File: src/rtl/sys_move_pkg.sv
// Shared decode types for the system/move execution unit.
package sys_move_pkg;

    typedef enum logic [2:0] {
        SYS_NOP           = 3'd0,
        SYS_MOVE_TO_SPR   = 3'd1,
        SYS_MOVE_FROM_SPR = 3'd2,
        SYS_MOVE_TO_CR    = 3'd3,
        SYS_MOVE_FROM_CR  = 3'd4,
        SYS_SYNC          = 3'd5,
        SYS_TRAP          = 3'd6,
        SYS_RESERVED      = 3'd7
    } system_op_t;

    typedef struct packed {
        system_op_t  operation;
        logic [0:9]  SPR;
        logic [0:7]  FXM;
    } system_decode_t;

endpackage

File: src/rtl/sys_move_unit.sv
// System/move execution unit: PIPE_DEPTH-slot elastic pipe routing results to GPR, SPR or CR writeback.
// Optional feature macro SYS_MOVE_MFOCRF_EN: mfcr results keep only the CR fields selected by FXM.
module sys_move_unit
    import sys_move_pkg::*;
#(
    parameter int RS_ID_WIDTH = 5,
    parameter int PIPE_DEPTH  = 2
) (
    input  logic                   clk,
    input  logic                   rst,
    input  logic                   input_valid,
    output logic                   input_ready,
    input  logic [RS_ID_WIDTH-1:0] rs_id_in,
    input  logic [4:0]             result_reg_addr_in,
    input  logic [31:0]            op1,
    input  system_decode_t         control,
    output logic                   gpr_output_valid,
    input  logic                   gpr_output_ready,
    output logic [RS_ID_WIDTH-1:0] gpr_rs_id_out,
    output logic [4:0]             gpr_result_reg_addr_out,
    output logic [31:0]            gpr_result,
    output logic                   spr_output_valid,
    input  logic                   spr_output_ready,
    output logic [RS_ID_WIDTH-1:0] spr_rs_id_out,
    output logic [9:0]             spr_result_reg_addr_out,
    output logic [31:0]            spr_result,
    output logic                   cr_output_valid,
    input  logic                   cr_output_ready,
    output logic [RS_ID_WIDTH-1:0] cr_rs_id_out,
    output logic                   cr_enable [0:7],
    output logic [31:0]            cr_result
);

    localparam int LAST = PIPE_DEPTH - 1;

    logic [PIPE_DEPTH-1:0]  vld_p;
    logic [RS_ID_WIDTH-1:0] id_p   [PIPE_DEPTH];
    logic [4:0]             addr_p [PIPE_DEPTH];
    system_decode_t         ctrl_p [PIPE_DEPTH];
    logic [31:0]            op1_p  [PIPE_DEPTH];

    logic [PIPE_DEPTH-1:0]  src_vld;
    logic [RS_ID_WIDTH-1:0] src_id   [PIPE_DEPTH];
    logic [4:0]             src_addr [PIPE_DEPTH];
    system_decode_t         src_ctrl [PIPE_DEPTH];
    logic [31:0]            src_op1  [PIPE_DEPTH];

    logic [PIPE_DEPTH-1:0]  load;
    logic                   to_gpr;
    logic                   to_spr;
    logic                   to_cr;
    logic                   drain;

`ifdef SYS_MOVE_MFOCRF_EN
    function automatic logic [31:0] mfocrf_mask(input logic [31:0] v, input logic [0:7] fxm);
        logic [31:0] r;
        r = '0;
        for (int k = 0; k < 8; k++) begin
            if (fxm[k]) r[31-4*k -: 4] = v[31-4*k -: 4];
        end
        return r;
    endfunction
`endif

    // Head decode: an op that maps to no bus is illegal and drains unconditionally.
    always_comb begin
        to_gpr = 1'b0;
        to_spr = 1'b0;
        to_cr  = 1'b0;
        case (ctrl_p[LAST].operation)
            SYS_MOVE_TO_SPR:                     to_spr = 1'b1;
            SYS_MOVE_FROM_SPR, SYS_MOVE_FROM_CR: to_gpr = 1'b1;
            SYS_MOVE_TO_CR:                      to_cr  = 1'b1;
            default: ;
        endcase
        drain = vld_p[LAST] & ((to_gpr & gpr_output_ready) |
                               (to_spr & spr_output_ready) |
                               (to_cr  & cr_output_ready)  |
                               ~(to_gpr | to_spr | to_cr));
    end

    // A slot may load when it or any slot downstream is empty, or the head drains.
    for (genvar g = 0; g < PIPE_DEPTH; g++) begin : g_slot
        if (g == 0) begin : g_head
            assign src_vld[g]  = input_valid;
            assign src_id[g]   = rs_id_in;
            assign src_addr[g] = result_reg_addr_in;
            assign src_ctrl[g] = control;
            assign src_op1[g]  = op1;
        end else begin : g_chain
            assign src_vld[g]  = vld_p[g-1];
            assign src_id[g]   = id_p[g-1];
            assign src_addr[g] = addr_p[g-1];
            assign src_ctrl[g] = ctrl_p[g-1];
            assign src_op1[g]  = op1_p[g-1];
        end
        assign load[g] = drain | ~(&vld_p[LAST:g]);
    end

    assign input_ready = load[0];

    // ---- pipeline slot registers ----
    always_ff @(posedge clk) begin
        if (rst) begin
            vld_p <= '0;
            for (int i = 0; i < PIPE_DEPTH; i++) begin
                id_p[i]   <= '0;
                addr_p[i] <= '0;
                ctrl_p[i] <= '{operation: SYS_NOP, SPR: '0, FXM: '0};
                op1_p[i]  <= '0;
            end
        end else begin
            for (int i = 0; i < PIPE_DEPTH; i++) begin
                if (load[i]) begin
                    vld_p[i]  <= src_vld[i];
                    id_p[i]   <= src_id[i];
                    addr_p[i] <= src_addr[i];
                    ctrl_p[i] <= src_ctrl[i];
                    op1_p[i]  <= src_op1[i];
                end
            end
        end
    end

    // ---- output slot to writeback buses ----
    always_comb begin
        gpr_output_valid        = vld_p[LAST] & to_gpr;
        spr_output_valid        = vld_p[LAST] & to_spr;
        cr_output_valid         = vld_p[LAST] & to_cr;
        gpr_rs_id_out           = id_p[LAST];
        spr_rs_id_out           = id_p[LAST];
        cr_rs_id_out            = id_p[LAST];
        gpr_result_reg_addr_out = addr_p[LAST];
        spr_result_reg_addr_out = ctrl_p[LAST].SPR;
`ifdef SYS_MOVE_MFOCRF_EN
        gpr_result = (ctrl_p[LAST].operation == SYS_MOVE_FROM_CR) ?
                     mfocrf_mask(op1_p[LAST], ctrl_p[LAST].FXM) : op1_p[LAST];
`else
        gpr_result = op1_p[LAST];
`endif
        spr_result = op1_p[LAST];
        cr_result  = op1_p[LAST];
        for (int k = 0; k < 8; k++) cr_enable[k] = ctrl_p[LAST].FXM[k];
    end

endmodule

File: config.mk
export PLATFORM = asap7
export DESIGN_NAME = sys_move_unit
export DESIGN_NICKNAME = d
export VERILOG_FILES = /design/src/rtl/sys_move_pkg.sv /design/src/rtl/sys_move_unit.sv
export SDC_FILE = /design/constraint.sdc
export NUM_CORES = 1
export LEC_CHECK = 0
export ABC_AREA = 1
export BUFFER_PORTS_ARGS = -buffer_cell BUFx4_ASAP7_75t_R
export CORE_MARGIN = 0.5
export CORE_UTILIZATION = 54
export CORNER = BC
export DETAILED_ROUTE_END_ITERATION = 16
export HOLD_SLACK_MARGIN = 3.0
export PLACE_DENSITY = 0.83
export SYNTH_ARGS = -nofsm -noshare
export SYNTH_HDL_FRONTEND = slang
export SYNTH_SLANG_ARGS = --single-unit
export TNS_END_PERCENT = 10
File: constraint.sdc
# times in ps, capacitances in fF
create_clock -name clk -period 220 [get_ports clk]
set_input_delay 22 -clock clk [delete_from_list [all_inputs] [get_ports clk]]
set_output_delay 22 -clock clk [all_outputs]
set_load 5 [all_outputs]
==> results.yml, run 1 <==
outcome:
  status: "finished with violations"
  violations: "negative setup slack"
die:
  num_io_pins: 207
  die_area_um2: 202
  die_w_um: 14.2
  die_h_um: 14.2
  core_area_um2: 171
  initial_core_util: 0.553
  num_rows: 48
clock_network:
  clk_latency_ps: 61
  cts_tree: "built"
  root_buffer: "BUFx4"
  clk_pin_slew_ps: 12
  clockBufferDepth: 2
  htreeDepth: 4
  clkSinkCount: 128
  cts_buffers: 17
logic_synthesis:
  synth_cell_type_count: 20
  yosys.area_share.simple: 0.302
  synth_area_um2: 94.5
  ys_ff_latch: 128
  netlist_top_cells_count: "NAND2x1 (185), BUFx2 (140), DFFHQNx1 (128), INVx1 (128)"
  yosys.area.top_type_share: 0.395
  ys_seq_area_frac: 0.395
  yosysMostFrequentCell: "NAND2x1"
  synthFlopType: "DFFHQNx1"
  netlist_top_cells_area: "DFFHQNx1 (39%), NAND2x1 (17%), NAND3x1 (11%)"
  synth_fa_ha_area_frac: 0
  postSynthCellCount: 759
  synth_compound_area_frac: 0.0839
  yosysTopAreaCell: "DFFHQNx1"
  ys_warn_count: 1
  synthXorXnorAreaFrac: 0.00185
  synth_comb_area_leader: "simple AND/OR/NAND/NOR gates"
  async_flop_share: 0
  synth_area_per_cell_um2: 0.125
  syn-num-nets: 828
setup_path:
  cp-start-kind: "flip-flop"
  crit_type: "flip-flop to output pin"
  cp_max_fo: 4
  crit_required_ps: 198
  cp-end-kind: "output pin"
  worst_ep_arrival_time_ps: 202
run:
  max_cap_violations: 0
grt:
  grt_usage: 0.105
  grt_max_degree: 25
  grt_pass1_vias: 6223
  grt_pass1_wl_um: 2690
  grtUsagem2: 0.208
  grt_use_m4: 0.0373
  busiest_layer: "M3"
  use_m3: 0.223
  overflow: 0
pwr:
  p_leak_nw: 81.9
  p_total_mw: 2.28
  peakVddDrop_v: 0.00814
  power_density_nw_per_um2: 18300
place:
  portBuffers: 206
  gp_congestion: 0.544
  dpl_cell_area_um2: 107
  pre_cts_ws_ps: -2.34
  dpl.hpwl_um: 1110
routing:
  route.detailed.drc: 0
  drtIter0Drc: 54
  viasPerCell: 5.63
  first_pass_iters: 3
  routedWlPerCell_um: 1.51
  routed_wl_um: 1670
  ant_nets: 0
  vias: 6235
cells_and_area:
  nets: 1069
  register_area_um2: 37.4
  design_area_um2: 124
  drive_gt1_frac: 0.433
  syn2layout_area_growth_pct: 31.4
  multi_input_area_um2: 36.7
  antennaDiodeCount: 0
  fillers: 734
timing:
  fin_crit_sh: 1.02
  skew_ps: 3.86
  hold_violations: 0
  timing.fmax_ghz: 4.46
  grt_setup_unrepaired: "yes"
  min_period_ps: 224
  worst_slew_pin_slew_ps: 74.4
  finalWorstSetupSlack_ps: -4.21
  setup_viol: 4
  fin_setup_tns_ps: -9.76
  max-slew-margin-rel: 0.767
  slew_violations: 0
min_path:
  worstHoldPathType: "primary input to flip-flop"
worst paths after layout:
check                                   start                           to  slack, ps  depth (start not counted)
setup reg to reg  ctrl_p[0][41]$_SDFFCE_PN0P_  ctrl_p[0][13]$_SDFFCE_PN0P_         -3                         11
hold reg to reg   ctrl_p[0][36]$_SDFFCE_PN0P_  ctrl_p[0][36]$_SDFFCE_PN0P_         35                          1
hold / removal                     control[6]   ctrl_p[0][6]$_SDFFCE_PN0P_          5                          5
setup / recovery  ctrl_p[0][41]$_SDFFCE_PN0P_                  input_ready         -4                          7
critical path: stages, from the launching register on:
cell	delay [ps]
DFFHQNx2	49
NAND2x1	16
NOR2x1	13
AOI21x1	14
NAND2x2	10
NOR2x2	11
NAND2x2	9
BUFx6f	17
stage by stage:
stage / utilization / hold slack, ps / cells
finish: 0.727 / 4.82 / 1107
global route: 0.727 / 2.49 / 1107
CTS: 0.715 / 3.01 / 1091
detailed placement: 0.624 / 35.0 / 918
global placement: 0.624 / 34.8 / 918
floorplan: - / 23.6 / 759
what timing repair did:
| action | CTS | global route |
|---|---|---|
| hold buffers | 137 | 12 |
| endpoints found under the setup margin | 1 | 70 |
| setup buffers | 6 | 3 |
| gates resized for setup | 4 | 15 |
| hold endpoints to repair | 65 | 12 |
| pin swaps | 5 | 3 |
| gates cloned | 0 | 1 |
power by group:
part	internal, mW	switching, mW	total, mW
clock	0.568	0.346	0.913
sequential	0.917	0.0234	0.940
combinational	0.198	0.224	0.423
total	1.68	0.593	2.28
placed cells by master, fill, tap and decap left out:
master    instances
BUFx12            3
BUFx4           206
INVx4             1
DFFHQNx1        126
INVx3             4
DFFHQNx2          2
BUFx6f           14
OAI21x1          64
BUFx4f            1
NAND3x1          64
BUFx3            14
INVx8             1
INVx1           127
BUFx10           17
NOR2x2            2
AOI21x1           4
XNOR2x1           1
NOR3x2            1
BUFx12f           5
NOR2x1            2
NAND2x2           8
AND2x2            3
INVx2             2
AND3x1            1
BUFx2           154
NAND2x1         184
sequential cells by signal, indices dropped and copies added (netlist names):
register	cells
op1_p	64
addr_p	10
ctrl_p	42
vld_p	2
id_p	10
kinds of logic after synthesis:
| group | count (synthesis) |
|---|---|
| buffers and inverters | 297 |
| and+or+nand+nor | 265 |
| DFF | 128 |
| AOI/OAI and AO/OA | 68 |
| xor gates and xnor gates | 1 |
layer usage:
metal  wire length (um)  up-vias
M2                  571     3161
M7                    0        -
M3                  861      351
M6                    0        0
M4                  157      121
M1                    -     2602
M5                   79        0
cell type report:
class	count	share of cell area
clock buffer	26	0.0366
clock inverter	4	0.00235
inverter	130	0.0468
multi-input combinational	334	0.296
sequential	128	0.301
tap	96	0.0225
timing repair buffer	388	0.294
timing repair inverter	1	0.000704
No activity file was read; power rests on OpenSTA's default activity.
==> run 2: changes to the inputs <==
- clock period: 220 -> 245 ps (I/O delays scaled with it)
==> results.yml, run 2 (synthesized netlist as in run 1, its figures left out) <==
outcome:
  status: "finished with violations"
  violations: "negative setup slack"
grt:
  grt_max_degree: 65
  grt_usage: 0.0975
  grt_pass1_wl_um: 2520
  grt_pass1_vias: 5914
  overflow: 0
cells_and_area:
  nets: 1030
  top_regs: "op1_p: 64 flops, ctrl_p: 42 flops"
  layout_common_cells: "BUFx4 (206), NAND2x1 (185), BUFx2 (133), INVx1 (127), DFFHQNx1 (126)"
  design_area_um2: 120
  antennaDiodeCount: 0
  regMostFlops: "op1_p"
  syn2layout_area_growth_pct: 27.5
  drive_gt1_frac: 0.408
  largest_reg_flops: 64
  final_common_cell: "BUFx4"
timing:
  skew_ps: 3.56
  max-slew-margin-rel: 0.663
  min_period_ps: 246
  hold_violations: 0
  setup_viol: 2
  fin_crit_sh: 1.01
  slew_violations: 0
  fin_setup_tns_ps: -2.38
  timing.fmax_ghz: 4.06
  timing.hold.ws_ps: 6.98
  worst_slew_pin_slew_ps: 108
  finalWorstSetupSlack_ps: -1.28
place:
  dpl_cell_area_um2: 105
  gp_congestion: 0.528
  dpl.hpwl_um: 1000
  portBuffers: 206
die:
  die_w_um: 14.2
  die_h_um: 14.2
  die_area_um2: 202
  num_rows: 48
  core_area_um2: 171
  num_io_pins: 207
  initial_core_util: 0.553
routing:
  route.detailed.drc: 0
  viasPerCell: 5.60
  wl_m4_um: 148
  wl_m2_um: 548
  routed-wl-m3_um: 788
  routedWlPerCell_um: 1.46
  first_pass_iters: 6
  ant_nets: 0
  routed_wl_um: 1560
  drtIter0Drc: 121
  vias: 5985
setup_path:
  reg2reg_from: "ctrl_p[0][40]$_SDFFCE_PN0P_"
  rrSetupSlack_ps: -1
  worst_ep_arrival_time_ps: 301
  crit_required_ps: 300
  crit_type: "flip-flop to flip-flop"
  cp_max_fo: 63
  r2r_end: "op1_p[0][5]$_SDFFCE_PN0P_"
  rr_worst_depth: 11
  crit_path_max_incr_delay_ps: 50
  cp-end-kind: "flip-flop"
  cp_cell_sequence: "NAND2x1 -> NOR2x1 -> AOI21x1 -> NAND2x2 -> NOR2x1 -> BUFx3 -> BUFx3 -> AOI21x1 -> BUFx24 -> NAND2x1 -> NAND2x2"
  cp-start-kind: "flip-flop"
  cp_slowest_cell: "DFFHQNx2"
run:
  max_cap_violations: 0
pwr:
  p_leak_nw: 76.8
  peakVddDrop_v: 0.00735
  power_density_nw_per_um2: 17300
clock_network:
  clkSinkCount: 128
  htreeDepth: 4
  clockBufferDepth: 2
  clk_latency_ps: 60
  cts_buffers: 17
  root_buffer: "BUFx4"
  clk_pin_slew_ps: 12
  cts_tree: "built"
min_path:
  hold_end: "ctrl_p[0][2]$_SDFFCE_PN0P_"
  worstHoldPathType: "primary input to flip-flop"
  hold_depth: 5
  hp-start: "control[2]"
## run 2: cell count changes in the layout (fill, tap and decap cells not counted), moves of 2 or more
cell and delta:
BUFx12f -5, INVx3 -2, BUFx3 -6, BUFx2 -21
BUFx4f +5, BUFx6f -10, BUFx24 +3
## run 2: routing by layer
metal | up-vias | GRT usage | part of all wire
M7 | - | 0 | 0
M6 | 0 | 0 | 0
M5 | 0 | 0.0353 | 0.047
M4 | 113 | 0.0392 | 0.095
M3 | 322 | 0.207 | 0.51
M2 | 3026 | 0.192 | 0.35
M1 | 2524 | - | -
## run 2: layout make-up
type                            count  area [um2]
Clock buffer                       28        5.07
Clock inverter                      2       0.146
Fill cell                         790        50.3
Inverter                          130        5.82
Multi-Input combinational cell    334        36.6
Sequential cell                   128        37.4
Tap cell                           96        2.80
Timing Repair Buffer              350        32.7
## run 2: power by group
group / internal, mW / switching [mW]
clock: 0.561 / 0.310
combinational: 0.168 / 0.197
sequential: 0.823 / 0.0206
## run 2: stage by stage
stage / std cells / util / power [mW] / setup slack, ps
6_report: 1068 / 0.706 / 2.08 / -1.28
5_1_grt: 1068 / 0.706 / 2.13 / -1.96
4_1_cts: 1065 / 0.704 / 2.09 / 4.61
3_5_place_dp: 902 / 0.616 / 1.18 / 19.9
3_3_place_gp: 902 / 0.616 / 1.18 / 24.1
2_1_floorplan: 759 / - / 1.11 / 39.3
## run 2: how the worst max path moves through the flow
stage / start / endpoint / slack [ps] / cells after the start
after floorplan: ctrl_p[0][41]$_SDFFCE_PN0P_ / addr_p[0][1]$_SDFFCE_PN0P_ / 39 / 9
after global placement: ctrl_p[0][41]$_SDFFCE_PN0P_ / ctrl_p[0][9]$_SDFFCE_PN0P_ / 24 / 8
after detailed placement: ctrl_p[0][41]$_SDFFCE_PN0P_ / addr_p[0][1]$_SDFFCE_PN0P_ / 20 / 8
after CTS: ctrl_p[0][41]$_SDFFCE_PN0P_ / input_ready / 5 / 6
after global routing: ctrl_p[0][40]$_SDFFCE_PN0P_ / input_ready / -2 / 7
final: ctrl_p[0][40]$_SDFFCE_PN0P_ / op1_p[0][5]$_SDFFCE_PN0P_ / -1 / 11
## run 2: repair_timing
item | 4_1_cts | 5_1_grt
setup buffers | 3 | 3
hold endpoints to repair | 65 | 0
hold buffers | 130 | 0
gates resized for setup | 2 | 1
pin swaps | 1 | 5
endpoints found under the setup margin | 1 | 1
## run 2: worst max-delay path, delay by kind of cell, from the launching register on
kind                   cells  cell delay, ps
buffers and inverters      3              55
DFF                        1              50
and+or+nand+nor            6              88
AOI/OAI and AO/OA          2              25
==> run 3: changes to the inputs <==
- CORE_UTILIZATION: 54 -> 55
- CTS_BUF_LIST: unset -> BUFx8_ASAP7_75t_R
- PLACE_DENSITY: 0.83 -> 0.84
==> results.yml, run 3 (synthesized netlist as in run 1, its figures left out) <==
die:
  die_h_um: 14.1
  num_io_pins: 207
  die_w_um: 14.1
  initial_core_util: 0.558
  core_area_um2: 169
  die_area_um2: 199
  num_rows: 48
clock_network:
  htreeDepth: 4
  clockBufferDepth: 2
  cts_buffers: 17
  root_buffer: "BUFx8"
  cts_tree: "built"
  clk_pin_slew_ps: 11
  clkSinkCount: 128
  clk_latency_ps: 46
cells_and_area:
  fillers: 821
  regMostFlops: "op1_p"
  syn2layout_area_growth_pct: 20.4
  antennaDiodeCount: 0
  largest_reg_flops: 64
  layout_common_cells: "BUFx4 (206), NAND2x1 (185), INVx1 (128), DFFHQNx1 (126), BUFx2 (65)"
  multi_input_area_um2: 36.7
  final_common_cell: "BUFx4"
  final_util: 0.672
  top_regs: "op1_p: 64 flops, ctrl_p: 42 flops"
  nets: 962
  drive_gt1_frac: 0.365
  register_area_um2: 37.4
routing:
  routed-wl-m3_um: 688
  wl_m4_um: 139
  first_pass_iters: 3
  wl_m2_um: 558
  drtIter0Drc: 73
  routed_wl_um: 1480
  viasPerCell: 5.69
  ant_nets: 0
  routedWlPerCell_um: 1.48
  vias: 5692
  route.detailed.drc: 0
pwr:
  power_density_nw_per_um2: 16300
  p_total_mw: 1.86
  p_leak_nw: 71.4
  peakVddDrop_v: 0.00585
timing:
  setup_viol: 0
  max-slew-margin-rel: 0.581
  min_period_ps: 234
  worst_slew_pin_slew_ps: 134
  skew_ps: 2.66
  grt_setup_unrepaired: "no"
  timing.fmax_ghz: 4.27
  hold_violations: 0
  fin_crit_sh: 0.956
  fin_setup_tns_ps: 0
  slew_violations: 0
setup_path:
  cp-start-kind: "flip-flop"
  cp-end-kind: "output pin"
  crit_type: "flip-flop to output pin"
  cp_max_fo: 4
  worst_ep_arrival_time_ps: 210
  crit_required_ps: 221
place:
  portBuffers: 206
  gp_congestion: 0.532
  dpl.hpwl_um: 1020
grt:
  grt_pass1_vias: 5621
  grt_max_degree: 65
  overflow: 0
  grt_usage: 0.0962
  grt_pass1_wl_um: 2440
run:
  max_cap_violations: 0
min_path:
  worstHoldPathType: "primary input to flip-flop"
outcome:
  status: "completed"
## run 3: layer usage
| metal | vias up | track usage | part of all wire |
|---|---|---|---|
| M4 | 122 | 0.0365 | 0.094 |
| M6 | 0 | 0 | 0 |
| M2 | 2870 | 0.202 | 0.38 |
| M7 | - | 0 | 0 |
| M1 | 2390 | - | - |
| M5 | 0 | 0.0453 | 0.062 |
| M3 | 310 | 0.188 | 0.47 |
## run 3: cell type report
cell class              count  share of cell area
flip-flops and latches    128               0.328
clock buffers              19              0.0292
inverters                 130              0.0511
well taps                  96              0.0246
repair buffers            282               0.237
multi-input cells         334               0.322
clock inverters            12             0.00730
## run 3: path summary, 6_finish.rpt
check	depth (start not counted)	startpoint	slack, ps	end
setup / recovery	6	ctrl_p[0][41]$_SDFFCE_PN0P_	11	input_ready
hold / removal	3	rst	8	vld_p[1]$_SDFFE_PP0P_
setup reg to reg	8	ctrl_p[0][41]$_SDFFCE_PN0P_	30	ctrl_p[0][9]$_SDFFCE_PN0P_
hold reg to reg	1	id_p[0][5]$_SDFFCE_PN0P_	35	id_p[0][5]$_SDFFCE_PN0P_
## run 3: power by group
part | switching [mW] | total, mW | internal, mW
combinational | 0.190 | 0.338 | 0.147
clock | 0.309 | 0.678 | 0.369
sequential | 0.0209 | 0.843 | 0.822
total | 0.520 | 1.86 | 1.34
## run 3: worst max-delay path: stages, from the launching register on
cell and delay [ps]:
DFFHQNx2 49, XNOR2x1 20, NOR2x1 12, AOI21x1 21, NOR2x2 17, NAND2x1 17, BUFx4 26
## run 3: what timing repair did
item | 4_1_cts | 5_1_grt
endpoints found under the setup margin | 1 | 1
resized for setup | 1 | 2
hold buffers | 65 | 0
setup buffers | 0 | 1
pin swaps | 0 | 1
hold endpoints to repair | 65 | 0
## run 3: through the flow
stage / area, um2 / instances / hold slack [ps] / setup WS (ps)
6_report: 114 / 1001 / 8.15 / 10.9
5_1_grt: 114 / 1001 / 5.67 / 3.82
4_1_cts: 114 / 1000 / 4.99 / 0.604
3_5_place_dp: 105 / 904 / 35.0 / 21.0
3_3_place_gp: 105 / 904 / 34.7 / 23.1
2_1_floorplan: 94.5 / 759 / 26.1 / 39.3
